File: src/rtl/arty_rst_seq.sv
//==============================================================================
// arty_rst_seq - MMCM -> peripheral -> CPU reset sequencer; define ARTY_RST_SEQ_LOCK_TIMEOUT_EN for lock-timeout retry.
// Revision: 1.0
//==============================================================================
`default_nettype none

module arty_rst_seq #(
  parameter int MMCM_RST_CYCLES = 16,
  parameter int LOCK_TIMEOUT    = 4096,
  parameter int PERIPH_DLY      = 8,
  parameter int WARM_CYCLES     = 4,
  parameter int CW              = 16
) (
  input  logic       clk_in,
  input  logic       reset,
  input  logic       mmcm_locked,
  input  logic       sysresetreq,
  output logic       mmcm_resetn,
  output logic       periph_resetn,
  output logic       cpu_resetn,
  output logic       sys_ready,
  output logic [3:0] retry_cnt
);

`ifdef ARTY_RST_SEQ_LOCK_TIMEOUT_EN
  localparam bit TIMEOUT_EN = 1'b1;
`else
  localparam bit TIMEOUT_EN = 1'b0;
`endif

  localparam logic [CW-1:0] MMCM_LAST   = CW'(MMCM_RST_CYCLES - 1);
  localparam logic [CW-1:0] LOCK_LAST   = CW'(LOCK_TIMEOUT - 1);
  localparam logic [CW-1:0] PERIPH_LAST = CW'(PERIPH_DLY - 1);
  localparam logic [CW-1:0] WARM_LAST   = CW'(WARM_CYCLES - 1);

  typedef enum logic [2:0] {
    S_MMCM_RST  = 3'd0,
    S_WAIT_LOCK = 3'd1,
    S_PERIPH    = 3'd2,
    S_CPU_REL   = 3'd3,
    S_RUN       = 3'd4,
    S_WARM      = 3'd5
  } state_t;

  state_t        state;
  state_t        state_nxt;
  logic [CW-1:0] cnt;
  logic [CW-1:0] cnt_nxt;
  logic          retry_inc;
  logic          lock_meta;
  logic          lock_s;
  logic          srr_meta;
  logic          srr_s;

  always_ff @(posedge clk_in or posedge reset) begin
    if (reset) begin
      lock_meta <= 1'b0;
      lock_s    <= 1'b0;
      srr_meta  <= 1'b0;
      srr_s     <= 1'b0;
    end else begin
      lock_meta <= mmcm_locked;
      lock_s    <= lock_meta;
      srr_meta  <= sysresetreq;
      srr_s     <= srr_meta;
    end
  end

  always_comb begin
    state_nxt = state;
    cnt_nxt   = cnt + CW'(1);
    retry_inc = 1'b0;
    case (state)
      S_MMCM_RST: begin
        if (cnt == MMCM_LAST) state_nxt = S_WAIT_LOCK;
      end
      S_WAIT_LOCK: begin
        if (lock_s) begin
          state_nxt = S_PERIPH;
        end else if (TIMEOUT_EN && (cnt == LOCK_LAST)) begin
          state_nxt = S_MMCM_RST;
          retry_inc = 1'b1;
        end
      end
      S_PERIPH: begin
        if (!lock_s)                state_nxt = S_MMCM_RST;
        else if (cnt == PERIPH_LAST) state_nxt = S_CPU_REL;
      end
      S_CPU_REL: begin
        state_nxt = lock_s ? S_RUN : S_MMCM_RST;
      end
      S_RUN: begin
        cnt_nxt = '0;
        if (!lock_s)    state_nxt = S_MMCM_RST;
        else if (srr_s) state_nxt = S_WARM;
      end
      S_WARM: begin
        if (!lock_s) begin
          state_nxt = S_MMCM_RST;
        end else if (cnt == WARM_LAST) begin
          // Hold the count while the request is still asserted.
          cnt_nxt = cnt;
          if (!srr_s) state_nxt = S_CPU_REL;
        end
      end
      default: state_nxt = S_MMCM_RST;
    endcase
    if (state_nxt != state) cnt_nxt = '0;
  end

  // Outputs are decoded from the next state so they switch on the same edge as the state.
  always_ff @(posedge clk_in or posedge reset) begin
    if (reset) begin
      state         <= S_MMCM_RST;
      cnt           <= '0;
      retry_cnt     <= 4'd0;
      mmcm_resetn   <= 1'b0;
      periph_resetn <= 1'b0;
      cpu_resetn    <= 1'b0;
      sys_ready     <= 1'b0;
    end else begin
      state         <= state_nxt;
      cnt           <= cnt_nxt;
      if (retry_inc && (retry_cnt != 4'hF)) retry_cnt <= retry_cnt + 4'd1;
      mmcm_resetn   <= (state_nxt != S_MMCM_RST);
      periph_resetn <= (state_nxt == S_PERIPH) || (state_nxt == S_CPU_REL) ||
                       (state_nxt == S_RUN)    || (state_nxt == S_WARM);
      cpu_resetn    <= (state_nxt == S_CPU_REL) || (state_nxt == S_RUN);
      sys_ready     <= (state_nxt == S_RUN);
    end
  end

endmodule

`default_nettype wire

File: config.mk
export PLATFORM = ihp-sg13g2
export DESIGN_NAME = arty_rst_seq
export DESIGN_NICKNAME = d
export VERILOG_FILES = /design/src/rtl/arty_rst_seq.sv
export SDC_FILE = /design/constraint.sdc
export NUM_CORES = 1
export LEC_CHECK = 0
export ABC_AREA = 1
export BUFFER_PORTS_ARGS = -buffer_cell sg13g2_buf_2
export CAP_MARGIN = 20
export CORE_MARGIN = 18
export CORE_UTILIZATION = 45
export CTS_BUF_LIST = sg13g2_buf_2
export CTS_CLUSTER_SIZE = 8
export DETAILED_ROUTE_END_ITERATION = 7
export GPL_ROUTABILITY_DRIVEN = 0
export PLACE_DENSITY = 0.7
export SYNTH_ARGS = -nofsm -noshare
export SYNTH_HDL_FRONTEND = slang
export SYNTH_SLANG_ARGS = --single-unit
File: constraint.sdc
create_clock -name clk_in -period 1.6 [get_ports clk_in]
set_clock_uncertainty 0.05 [all_clocks]
set_input_delay 0.16 -clock clk_in [delete_from_list [all_inputs] [get_ports clk_in]]
set_output_delay 0.16 -clock clk_in [all_outputs]
set_load 0.02 [all_outputs]
After elaboration in Yosys (flattened, before gate mapping)
Cells that the tools add are included.

Bits in registers: 27. Bits of input ports: 4. Output and inout port bits: 8. Logic and storage cells: 46.

Add/subtract/negate cells: 1. Equal/unequal tests: 14. Mux-type cells: 15. Reductions and logical operators: 6.

Operators with widths (count): 16-bit 2-to-1 mux (3); 16-bit case mux with 2 select lines (1); 3-bit 2-to-1 mux (10); 3-bit case mux with 6 select lines (1); 16-bit by 1-bit adder with 16-bit output (second input constant) (1); 16-bit by 2-bit equality test with 1-bit output (second input constant) (1); 16-bit by 3-bit equality test with 1-bit output (second input constant) (1); 16-bit by 4-bit equality test with 1-bit output (second input constant) (1); 3-bit by 2-bit equality test with 1-bit output (second input constant) (4); 3-bit equality test (second input constant) (4); 1-bit logical OR (4); 4-bit inequality test (second input constant) (1); 3-bit by 1-bit equality test with 1-bit output (second input constant) (1); 3-bit zero test (1); 3-bit inequality test (1); 3-bit nonzero test (1).

Depth between registers and ports, before layout
Gate-level depths: netlist of run 1.

Depth after elaboration: 8. Mapped depth: 13. Mapped depth without buffers: 12.

Worst setup path after synthesis of run 1
No wires, ideal clock.

Path type: register to register. From: reg cnt[2]. To: reg cnt[5]. Setup time: 118 ps. Arrival: 1046 ps. Setup slack: 385 ps. Stages on the path, launching flop included: 12. Path buffers: 1. Period minus slack after synthesis: 1215 ps. Cell sequence: dfrbpq_1 -> nand3_1 -> nor2_2 -> nand2_2 -> nor2_2 -> nor2_2 -> a21oi_2 -> nand2_2 -> nor2_2 -> nand2_2 -> buf_8 -> nor2_2.

Word-level cells in the longest chain between the ends: 6.

RTL lines: start: declaration (RTL line 47) `logic [CW-1:0] cnt;`; start signal: assignment (RTL line 123) `cnt <= cnt_nxt;`; parallel branches: the longest is 6 deep, another holds 16-bit by 1-bit adder with 16-bit output.

Parallel ways; which one is timed is not known. The select of a mux whose other input is x is not followed. A chain may end at the register's enable or synchronous reset.

Worst setup path in the final report of run 1
From: reg cnt[2]. To: reg cnt[14].

Same word-level chain as after synthesis.

==> impl_results.md, run 1 <==
* Leading cell types in the layout, fill and taps excluded: sg13g2_dfrbpq_1 (27), sg13g2_nor2_2 (18), sg13g2_nor2_1 (17), sg13g2_nand2_1 (16), sg13g2_inv_1 (15)
* Final Hold Slack at 0.155 ns
* Top post-synthesis cells by area: sg13g2_dfrbpq_1 (53%), sg13g2_nor2_2 (7.9%), sg13g2_xnor2_1 (7.0%), sg13g2_nor2_1 (5.0%), sg13g2_nand2_1 (4.7%)
* Global route total overflow at 0
* Min cycle time layout at 1.39 ns
* Die height at 110 um
* Vias per inst at 5.61
* Library cells used by synthesis at 22
* Number of buffers between clock root and the deepest sink at 2
* Via count of the first global-routing pass at 957
* Total GRT Usage at 4.13%
* Pin count of the biggest net entering global routing at 9
* Count of final hold-check violations at 0
* Post-cts resize count at 0
* Cell area after placement at 2570 sq um
* Cell taking the most area after synthesis: sg13g2_dfrbpq_1
* Crit path required time at 1.64 ns
* Share of total power consumed by net switching at 23.9%
* Post-synthesis cell area at 2490 sq um
* Post-synthesis sequential element count at 27
* Width of the die at 110 um
* Pwr Density at 637 nW/um^2
* Most common cell on crit path: sg13g2_nor2_2
* Final number of max-transition violations at 0
* Crit Path Category: register to register
* Top-area cell type share of the netlist area at 53.2%
* Number of standard cells after synthesis at 150
* Final ANT Viol Nets at 0
* Root Driver: sg13g2_buf_2
* Cell family contributing the most delay on the critical path: simple AND/OR/NAND/NOR gates
* CTS tree: built
* Class of the worst hold path: register to register
* Most common cell after layout, fill and taps aside: sg13g2_dfrbpq_1
* Critical path buffers and inverters at 1
* Number of max-capacitance violations reported at 0
* Die area at 12200 sq um
* P_int at 0.00130 W
* Critical Path AT at 1.43 ns
* Area added between synthesis and finish at 7.51%
* Total wire length at 3.22 mm
* Maximum clock rate at 0.717 GHz
* Detail-routed net length per standard cell at 18.9 um
* Global-route wire length before repair at 5.55 mm
* CTS H-tree lvls at 2
* Cell at the slowest stage of the critical path: sg13g2_dfrbpq_1
* RSZ-0062 raised after global routing: false
* Status: completed
* CTS buffer count at 5
* Final total negative setup slack at 0 ns
* I/O pin count at 12
* Metal4 Routed Length at 72 um
* Insertion delay of the later-clocked pin in the worst-skew pair at 0.21 ns
* Cell Chain, Critical Path: nand3_1, nor2_2, nand2_2, nor2_2, nor2_2, a21oi_2, nand2_2, nor2_2, nand2_2, buf_2, nor2_1
* Initial cell density of the core at 46.9%
* Average cell area after synthesis at 16.6 sq um
* Net Switching at 0.000407 W
* First-pass iteration count of the detailed router at 4
* Comb pwr share at 24.2%
* Design Power at 0.00170 W
* Largest incremental delay on the critical path at 0.22 ns
* Portion of the clock cycle consumed by the worst path in the final layout at 87.2%
* Number of cell rows at 19
* Pins over their fanout limit at 0
* Final design area excluding fillers at 2670 sq um
* Violation count after the first detailed-routing iteration at 61
* Count of antenna diodes in the layout at 0
* Placed wire-length estimate at 2.55 mm
* Worst vdd rail ir drop at 6.29 mV
* Clock power frac at 11.5%
* Port buffer count at 7
* Share of cells above drive strength 1 at 27.6%
* Transition time at the pin with the least slew margin at 0.217 ns
* Final nets at 175
* Number of antenna violations at the first check in global routing at 0
* Final setup violating endpoints at 0
* Sequential share of the synthesized area at 53.2%
* CTS sink cnt at 27
* Via count at 953
* Clk slew on worst S/H paths at 0.08 ns
* CP Capture Type: register
* Routed length on Metal3 at 1.37 mm
* Proportion of power drawn by flip-flops and latches at 64.3%
* Total DRC errors in the routed layout at 0
* Warnings, synthesis at 1
* Crit path max fanout at 4
* Metal2 WL at 1.78 mm
* Area inside the core boundary at 5310 sq um
* Tap cell count at 0
* CP Launch Type: register
* Final core utilization at 50.4%
* Slew margin rel. at 91.3%
* Pleak at 176 nW
==> layout make-up <==
class / count / area, sq um
Sequential cell: 27 / 1320
Multi-Input combinational cell: 102 / 1020
Inverter: 15 / 83.5
Clock buffer: 5 / 45.4
Clock inverter: 1 / 5.44
Timing Repair Buffer: 16 / 167
Tie cell: 4 / 29.0
Fill cell: 304 / 2630
==> registers in the layout (all words and copies together), names as in the netlist <==
register and cells:
lock_s 1, srr_s 1, cnt 16, state 3, srr_meta 1, periph_resetn 1
sys_ready 1, lock_meta 1, mmcm_resetn 1, cpu_resetn 1
==> path summary, 6_finish.rpt <==
kind / startpoint / to / slack (ns) / depth (start not counted)
min: lock_meta / lock_s / 0.16 / 0
max: cnt[2] / cnt[14] / 0.21 / 11
max in group asynchronous: reset / cnt[14] / 0.83 / 4
max reg2reg: cnt[2] / cnt[14] / 0.21 / 11
min in group asynchronous: reset / cnt[2] / 0.23 / 2
min reg2reg: lock_meta / lock_s / 0.16 / 0
==> kinds of logic (layout without fill, tap and decap cells) <==
| kind of cell | Yosys count | count (layout) | share of synthesized area (%) |
|---|---|---|---|
| other | 1 | 4 | 0.292 |
| buffers and inverters | 20 | 37 | 5.47 |
| DFF | 27 | 27 | 53.2 |
| and+or+nand+nor | 84 | 84 | 31.1 |
| xor gates and xnor gates | 14 | 14 | 8.17 |
| AOI/OAI and AO/OA | 4 | 4 | 1.82 |
==> power groups by stage <==
stage | clock network [W] | registers [W] | logic, W
6_report | 0.000197 | 0.00109 | 0.000412
3_5_place_dp | 0 | 0.00112 | 0.000384
2_1_floorplan | 0 | 0.00112 | 0.000304
4_1_cts | 0.000202 | 0.00109 | 0.000394
3_3_place_gp | 0 | 0.00111 | 0.000381
5_1_grt | 0.000226 | 0.00110 | 0.000457
==> Yosys cell counts <==
master	instances
sg13g2_xor2_1	2
sg13g2_dfrbpq_1	27
sg13g2_nand3_1	9
sg13g2_o21ai_1	1
sg13g2_nor3_2	1
sg13g2_nand2_2	9
sg13g2_xnor2_1	12
sg13g2_nor2b_1	4
sg13g2_tielo	1
sg13g2_inv_2	1
sg13g2_nor3_1	4
sg13g2_a21oi_2	1
sg13g2_nand4_1	4
sg13g2_nor2_1	17
sg13g2_nand2_1	16
sg13g2_a21oi_1	1
sg13g2_buf_1	4
sg13g2_nor2b_2	2
sg13g2_buf_8	1
sg13g2_nor2_2	18
sg13g2_a21o_1	1
sg13g2_inv_1	14
==> through the flow <==
step	setup slack, ns	instances
after floorplan	0.385	153
after global placement	0.194	159
after detailed placement	0.150	159
after CTS	0.122	167
after global routing	0.0697	170
final	0.205	170
==> routing by layer <==
| layer | global-route usage, % | part of all wire, % |
|---|---|---|
| Metal3 | 6.39 | 43 |
| Metal2 | 10.7 | 55 |
| Metal4 | 0 | 2.2 |
| Metal5 | 0 | 0 |
==> repair_timing <==
action / CTS / global route
hold buffers: 2 / 0
endpoints found under the setup margin: 0 / 1
setup buffers: 0 / 3
hold endpoints to repair: 2 / 0
Power figures use the tool's default switching activity.
==> inputs of run 2 (changes only) <==
--- a/config.mk
+++ b/config.mk
@@ -5,7 +5,6 @@
 export SDC_FILE = /design/constraint.sdc
 export NUM_CORES = 1
 export LEC_CHECK = 0
-export ABC_AREA = 1
 export BUFFER_PORTS_ARGS = -buffer_cell sg13g2_buf_2
 export CAP_MARGIN = 20
 export CORE_MARGIN = 18
@@ -15,6 +14,7 @@
 export DETAILED_ROUTE_END_ITERATION = 7
 export GPL_ROUTABILITY_DRIVEN = 0
 export PLACE_DENSITY = 0.7
+export SKIP_CTS_REPAIR_TIMING = 1
 export SYNTH_ARGS = -nofsm -noshare
 export SYNTH_HDL_FRONTEND = slang
 export SYNTH_SLANG_ARGS = --single-unit
==> run 2 against run 1 <==
Compared with the run above:
- count of clock-buffer cells in the layout unchanged
- highest routed layer is now Metal5
- flip-flop and latch count stayed put
- combinational power shrank 22%
- clock power is essentially flat
- fmax shrank 4.8%
- sequential share of layout area increased by 2.2 points
- synthesized cell count is 8.7% lower
- first-iteration DRC count rose by 20%
==> impl_results.md, run 2 <==
* Clk slew on worst S/H paths at 0.08 ns (about the same)
* I/O pin count at 12 (unchanged)
* CTS tree: built
* CTS buffer count at 5 (unchanged)
* Width of the die at 109 um (-1.7%)
* Top post-synthesis cells by area: sg13g2_dfrbpq_1 (56%), sg13g2_nor2_1 (6.4%), sg13g2_xor2_1 (4.9%), sg13g2_xnor2_1 (4.3%), sg13g2_nand2_1 (4.0%)
* Pins over their fanout limit at 0 (unchanged)
* Maximum clock rate at 0.683 GHz (-4.8%)
* Warnings, synthesis at 1 (unchanged)
* Total GRT Usage at 4.15% (+0.025 points)
* Violation count after the first detailed-routing iteration at 73 (+20%)
* Cell at the slowest stage of the critical path: sg13g2_or4_1
* Critical hold path startpoint: srr_meta
* Worst vdd rail ir drop at 7.73 mV (+23%)
* Final core utilization at 52.2% (+1.8 points)
* Final Hold Slack at 0.154 ns (-0.00114 ns)
* Insertion delay of the later-clocked pin in the worst-skew pair at 0.20 ns (about the same)
* Final total negative setup slack at 0 ns (unchanged)
* Pin count of the biggest net entering global routing at 9 (unchanged)
* Vias per inst at 6.13 (+9.3%)
* CP Launch Type: register
* Die height at 109 um (-1.7%)
* Crit path max fanout at 7 (+3)
* Metal4 Routed Length at 173 um (+140%)
* Final number of max-transition violations at 0 (unchanged)
* Pwr Density at 643 nW/um^2 (+1.0%)
* Number of standard cells after synthesis at 137 (-8.7%)
* Root Driver: sg13g2_buf_2
* First-pass iteration count of the detailed router at 4 (unchanged)
* Sequential share of the synthesized area at 55.9% (+2.7 points)
* Global route total overflow at 0 (unchanged)
* Number of cell rows at 18 (-1)
* Area inside the core boundary at 4900 sq um (-7.7%)
* Commonest cells in the netlist: sg13g2_dfrbpq_1 (27), sg13g2_nor2_1 (21), sg13g2_nand2_1 (13)
* Count of placed standard cells in the final layout, fillers left out at 159 (-6.5%)
* Biggest register: cnt
* CTS sink cnt at 27 (unchanged)
* Area added between synthesis and finish at 8.13%
* Leading cell types in the layout, fill and taps excluded: sg13g2_dfrbpq_1 (27), sg13g2_nor2_1 (21), sg13g2_nand2_1 (13), sg13g2_buf_2 (13), sg13g2_inv_1 (10)
* Crit Path Category: register to register
* Number of antenna violations at the first check in global routing at 0 (unchanged)
* Most common cell on crit path: sg13g2_or4_1
* Library cells used by synthesis at 26 (+18%)
* Tap cell count at 0 (unchanged)
* Metal2 WL at 1.63 mm (-8.4%)
* Most numerous cell in the Yosys netlist: sg13g2_dfrbpq_1
* Slew margin rel. at 91.2% (-0.092 points)
* Status: completed
* Area occupied by registers at 1320 sq um (unchanged)
* Number of buffers between clock root and the deepest sink at 2 (unchanged)
* Count of antenna diodes in the layout at 0 (unchanged)
* Flip-flop cell with the highest count after synthesis: sg13g2_dfrbpq_1
* Final setup violating endpoints at 0 (unchanged)
* Critical Path AT at 1.52 ns (+0.09 ns)
* Die area at 11800 sq um (-3.3%)
* CP Capture Type: register
* Detail-routed net length per standard cell at 20.6 um (+8.8%)
* Min cycle time layout at 1.46 ns (+0.0699 ns)
* Post-synthesis cell area at 2370 sq um (-4.9%)
* Largest incremental delay on the critical path at 0.25 ns (+0.03 ns)
* Most common cell after layout, fill and taps aside: sg13g2_dfrbpq_1
* Class of the worst hold path: register to register
* Cell taking the most area after synthesis: sg13g2_dfrbpq_1
* Cell Chain, Critical Path: or4_1, or4_1, nor4_1, nor3_1, nor2_2, buf_2, nor2_1
* Routed length on Metal3 at 1.47 mm (+7.3%)
* Via count of the first global-routing pass at 950 (-0.73%)
* Setup crit start: cnt[8]
* Worst slack, placed at 0.151 ns (+0.00121 ns)
* Port buffer count at 7 (unchanged)
* Number of cells after detailed placement at 151 (-5.0%)
* Multi-input logic area at 936 sq um (-8.3%)
* Share of cells above drive strength 1 at 10.1% (-18 points)
* Crit path required time at 1.65 ns (about the same)
* Portion of the clock cycle consumed by the worst path in the final layout at 91.5% (+4.4 points)
* Via count at 974 (+2.2%)
* Transition time at the pin with the least slew margin at 0.220 ns (+0.00230 ns)
* Number of inserted filler cells in the final layout at 269 (-12%)
* Number of flip-flops under the largest register name at 16 (unchanged)
* Total wire length at 3.28 mm (+1.8%)
* Average cell area after synthesis at 17.3 sq um (+4.1%)
* Placed wire-length estimate at 2.49 mm (-2.4%)
* Global-route wire length before repair at 5.49 mm (-1.2%)
* Crit path setup slack, layout at 0.135 ns (-0.0699 ns)
* Number of max-capacitance violations reported at 0 (unchanged)
* Initial cell density of the core at 48.3% (+1.4 points)
* Total DRC errors in the routed layout at 0 (unchanged)
* Final ANT Viol Nets at 0 (unchanged)
* Post-synthesis sequential element count at 27 (unchanged)
* Pleak at 158 nW (-10%)
* CTS H-tree lvls at 2 (unchanged)
* Top-area cell type share of the netlist area at 55.9% (+2.7 points)
* Final nets at 164 (-6.3%)
* Worst R2R Start: cnt[8]
* Count of final hold-check violations at 0 (unchanged)
* RSZ-0062 raised after global routing: false
* Top Registers: cnt x16, state x3
-- run 2: cell count changes in the layout (fill, tap and decap cells not counted), sizes merged, moves of 5 or more --
cell	change
nor2	-12
xnor2	-5
nand2	-12
xor2	+6
nor4	+5
inv	-6
nand3	-5
o21ai	+5
-- run 2: critical path, delay by kind of cell, from the launching register on --
family | cells | cell delay [ns]
buffers and inverters | 1 | 0.15
DFF | 1 | 0.24
and+or+nand+nor | 6 | 0.91
-- run 2: layout make-up --
class / instances / area share (%)
clock buffers: 5 / 1.77
clock inverters: 1 / 0.213
inverters: 9 / 1.91
multi-input cells: 94 / 36.6
flip-flops and latches: 27 / 51.7
tie cells: 4 / 1.13
repair buffers: 19 / 6.67
-- run 2: worst paths after layout --
kind                             end  slack [ns]  depth (start not counted)
hold / removal                 srr_s        0.15                          0
hold reg to reg                srr_s        0.15                          0
max in group asynchronous  sys_ready        0.96                          3
min in group asynchronous     cnt[4]        0.25                          2
setup reg to reg              cnt[5]        0.14                          7
setup / recovery              cnt[5]        0.14                          7
-- run 2: per-stage QoR --
stage / total power (W) / area [sq um]
finish: 0.00165 / 2560
global route: 0.00173 / 2560
detailed placement: 0.00146 / 2470
CTS: 0.00165 / 2530
floorplan: 0.00137 / 2390
global placement: 0.00145 / 2470
-- run 2: logic make-up (layout without fill, tap and decap cells) --
logic type / count (synthesis) / in the layout / synth area share [%]
AOI/OAI and AO/OA: 9 / 9 / 3.53
DFF: 27 / 27 / 55.9
other: 1 / 4 / 0.307
buffers and inverters: 15 / 34 / 4.22
muxes: 1 / 1 / 0.767
xor gates and xnor gates: 15 / 15 / 9.20
and+or+nand+nor: 69 / 69 / 26.1
-- run 2: layer usage --
layer   GRT usage [%]  part of all wire [%]
Metal2           10.9                    50
Metal3           6.32                    45
Metal4              0                   5.3
Metal5              0                  0.21
-- run 2: where the power goes --
group / switching (W) / internal (W)
registers: 0.0000721 / 0.00106
clock network: 0.000131 / 0.0000648
logic: 0.000181 / 0.000141
total: 0.000384 / 0.00126
==> inputs of run 3 (changes only) <==
--- a/config.mk
+++ b/config.mk
@@ -6,7 +6,7 @@
 export NUM_CORES = 1
 export LEC_CHECK = 0
 export BUFFER_PORTS_ARGS = -buffer_cell sg13g2_buf_2
-export CAP_MARGIN = 20
+export CAP_MARGIN = 5
 export CORE_MARGIN = 18
 export CORE_UTILIZATION = 45
 export CTS_BUF_LIST = sg13g2_buf_2
@@ -14,6 +14,7 @@
 export DETAILED_ROUTE_END_ITERATION = 7
 export GPL_ROUTABILITY_DRIVEN = 0
 export PLACE_DENSITY = 0.7
+export REMOVE_ABC_BUFFERS = 1
 export SKIP_CTS_REPAIR_TIMING = 1
 export SYNTH_ARGS = -nofsm -noshare
 export SYNTH_HDL_FRONTEND = slang
==> run 3 against run 2 <==
Compared with the run above:
- sequential share of layout area fell by 0.26 points
- sequential power barely moved
- via count fell by 3.9%
- largest power group unchanged
- final area rose by 0.50%
- routed wire length fell by 2.2%
- critical path depth did not move
==> impl_results.md, run 3 (synthesis gave the netlist of run 2 again) <==
* Worst R2R Start: cnt[8]
* Most common cell on crit path: sg13g2_or4_1
* Via count at 936 (-3.9%)
* Global-route wire length before repair at 5.36 mm (-2.2%)
* Biggest register: cnt
* CP Capture Type: register
* Count of placed standard cells in the final layout, fillers left out at 161 (+1.3%)
* Min cycle time layout at 1.46 ns (-0.00309 ns)
* Number of antenna violations at the first check in global routing at 0 (unchanged)
* R2r endpoint: cnt[0]
* Die area at 11800 sq um (unchanged)
* Number of cell rows at 18 (unchanged)
* RSZ-0062 raised after global routing: false
* Pin count of the biggest net entering global routing at 9 (unchanged)
* Width of the die at 109 um (unchanged)
* Tap cell count at 0 (unchanged)
* Total wire length at 3.21 mm (-2.2%)
* Number of buffers between clock root and the deepest sink at 2 (unchanged)
* Cell area after placement at 2490 sq um (+0.51%)
* Pleak at 157 nW (-0.92%)
* Cell at the slowest stage of the critical path: sg13g2_or4_1
* Port buffer count at 7 (unchanged)
* Clk slew on worst S/H paths at 0.07 ns (about the same)
* Number of max-capacitance violations reported at 0 (unchanged)
* I/O pin count at 12 (unchanged)
* Class of the worst hold path: register to register
* Share of cells above drive strength 1 at 9.32% (-0.75 points)
* Crit path setup slack, layout at 0.138 ns (+0.00309 ns)
* Setup crit start: cnt[8]
* Final number of max-transition violations at 0 (unchanged)
* Top Registers: cnt x16, state x3
* Crit path required time at 1.64 ns (about the same)
* Vias per inst at 5.81 (-5.1%)
* Global route total overflow at 0 (unchanged)
* CTS buffer count at 5 (unchanged)
* Die height at 109 um (unchanged)
* Cell Chain, Critical Path: or4_1, or4_1, nor4_1, nor3_1, nor2_2, buf_1, o21ai_1
* Critical Path AT at 1.50 ns (-0.02 ns)
* Worst slack, placed at 0.193 ns (+0.0419 ns)
* R2r worst-path depth at 7 (unchanged)
* Number of cells after detailed placement at 153 (+1.3%)
* Pwr Density at 639 nW/um^2 (-0.66%)
* CP Launch Type: register
* Count of antenna diodes in the layout at 0 (unchanged)
* Critical path endpoint: cnt[0]
* Worst vdd rail ir drop at 6.98 mV (-9.8%)
* Transition time at the pin with the least slew margin at 0.273 ns (+0.0538 ns)
* Final ANT Viol Nets at 0 (unchanged)
* Final core utilization at 52.5% (+0.26 points)
* Status: completed
* Root Driver: sg13g2_buf_2
* Area inside the core boundary at 4900 sq um (unchanged)
* Total GRT Usage at 4.09% (-0.060 points)
* CTS H-tree lvls at 2 (unchanged)
* Total DRC errors in the routed layout at 0 (unchanged)
* R2R Setup Slk at 0.14 ns (about the same)
* Number of flip-flops under the largest register name at 16 (unchanged)
* Area added between synthesis and finish at 8.67%
* Most common cell after layout, fill and taps aside: sg13g2_dfrbpq_1
* CTS tree: built
* Detail-routed net length per standard cell at 19.9 um (-3.4%)
* Crit path max fanout at 8 (+1)
* Pins over their fanout limit at 0 (unchanged)
* Final nets at 166 (+1.2%)
* Placed wire-length estimate at 2.48 mm (-0.37%)
* Maximum clock rate at 0.684 GHz (+0.21%)
* Largest incremental delay on the critical path at 0.24 ns (about the same)
* Final setup violating endpoints at 0 (unchanged)
* Final total negative setup slack at 0 ns (unchanged)
* Initial cell density of the core at 48.3% (unchanged)
* Final design area excluding fillers at 2570 sq um (+0.50%)
* CTS sink cnt at 27 (unchanged)
* Count of final hold-check violations at 0 (unchanged)
* Leading cell types in the layout, fill and taps excluded: sg13g2_dfrbpq_1 (27), sg13g2_nor2_1 (21), sg13g2_nand2_1 (13), sg13g2_buf_2 (12), sg13g2_buf_1 (12)
* Via count of the first global-routing pass at 946 (-0.42%)
* Slew margin rel. at 89.1% (-2.1 points)
* First-pass iteration count of the detailed router at 4 (unchanged)
* Crit Path Category: register to register
* Insertion delay of the later-clocked pin in the worst-skew pair at 0.21 ns (about the same)
* Violation count after the first detailed-routing iteration at 33 (-55%)
* Portion of the clock cycle consumed by the worst path in the final layout at 91.4% (-0.19 points)
run 3: changes by cell type in the layout (fill, tap and decap cells not counted), sizes merged:
cell / before / now
buf: 22 / 24
run 3: how the worst min path moves through the flow:
stage,from,to,slack (ns),cells past startpoint
floorplan,lock_meta,lock_s,0.13,0
global placement,srr_meta,srr_s,0.13,0
detailed placement,srr_meta,srr_s,0.14,0
CTS,sysresetreq,srr_meta,-0.02,1
global route,srr_meta,srr_s,0.16,0
finish,srr_meta,srr_s,0.15,0
run 3: critical path: cells and delay by family (launching register included):
kind                   cells  cell delay (ns)
AND/OR/NAND/NOR            5             0.80
AO/OA/AOI/OAI              1             0.09
buffers and inverters      1             0.18
flip-flops                 1             0.23
run 3: cell type report:
| cell class | instances | area, sq um |
|---|---|---|
| fillers | 274 | 2330 |
| inverters | 9 | 49.0 |
| tie cells | 4 | 29.0 |
| clock buffers | 5 | 45.4 |
| flip-flops and latches | 27 | 1320 |
| multi-input cells | 94 | 936 |
| clock inverters | 1 | 5.44 |
| repair buffers | 21 | 183 |
run 3: stage by stage:
| stage | hold slack (ns) | total power (W) |
|---|---|---|
| 4_1_cts | -0.0248 | 0.00164 |
| 3_3_place_gp | 0.134 | 0.00145 |
| 3_5_place_dp | 0.137 | 0.00146 |
| 6_report | 0.154 | 0.00164 |
| 2_1_floorplan | 0.134 | 0.00136 |
| 5_1_grt | 0.158 | 0.00172 |
run 3: power by group:
group	internal, W	switching, W
Clock	0.0000647	0.000129
Sequential	0.00106	0.0000722
Combinational	0.000142	0.000178
Total	0.00126	0.000379
run 3: metal layers:
metal | up-vias | global-route usage (%) | wire [um]
Metal4 | 0 | 0 | 59
Metal1 | 514 | - | -
Metal3 | 22 | 6.05 | 1330
Metal5 | - | 0 | 0
Metal2 | 400 | 11.0 | 1820
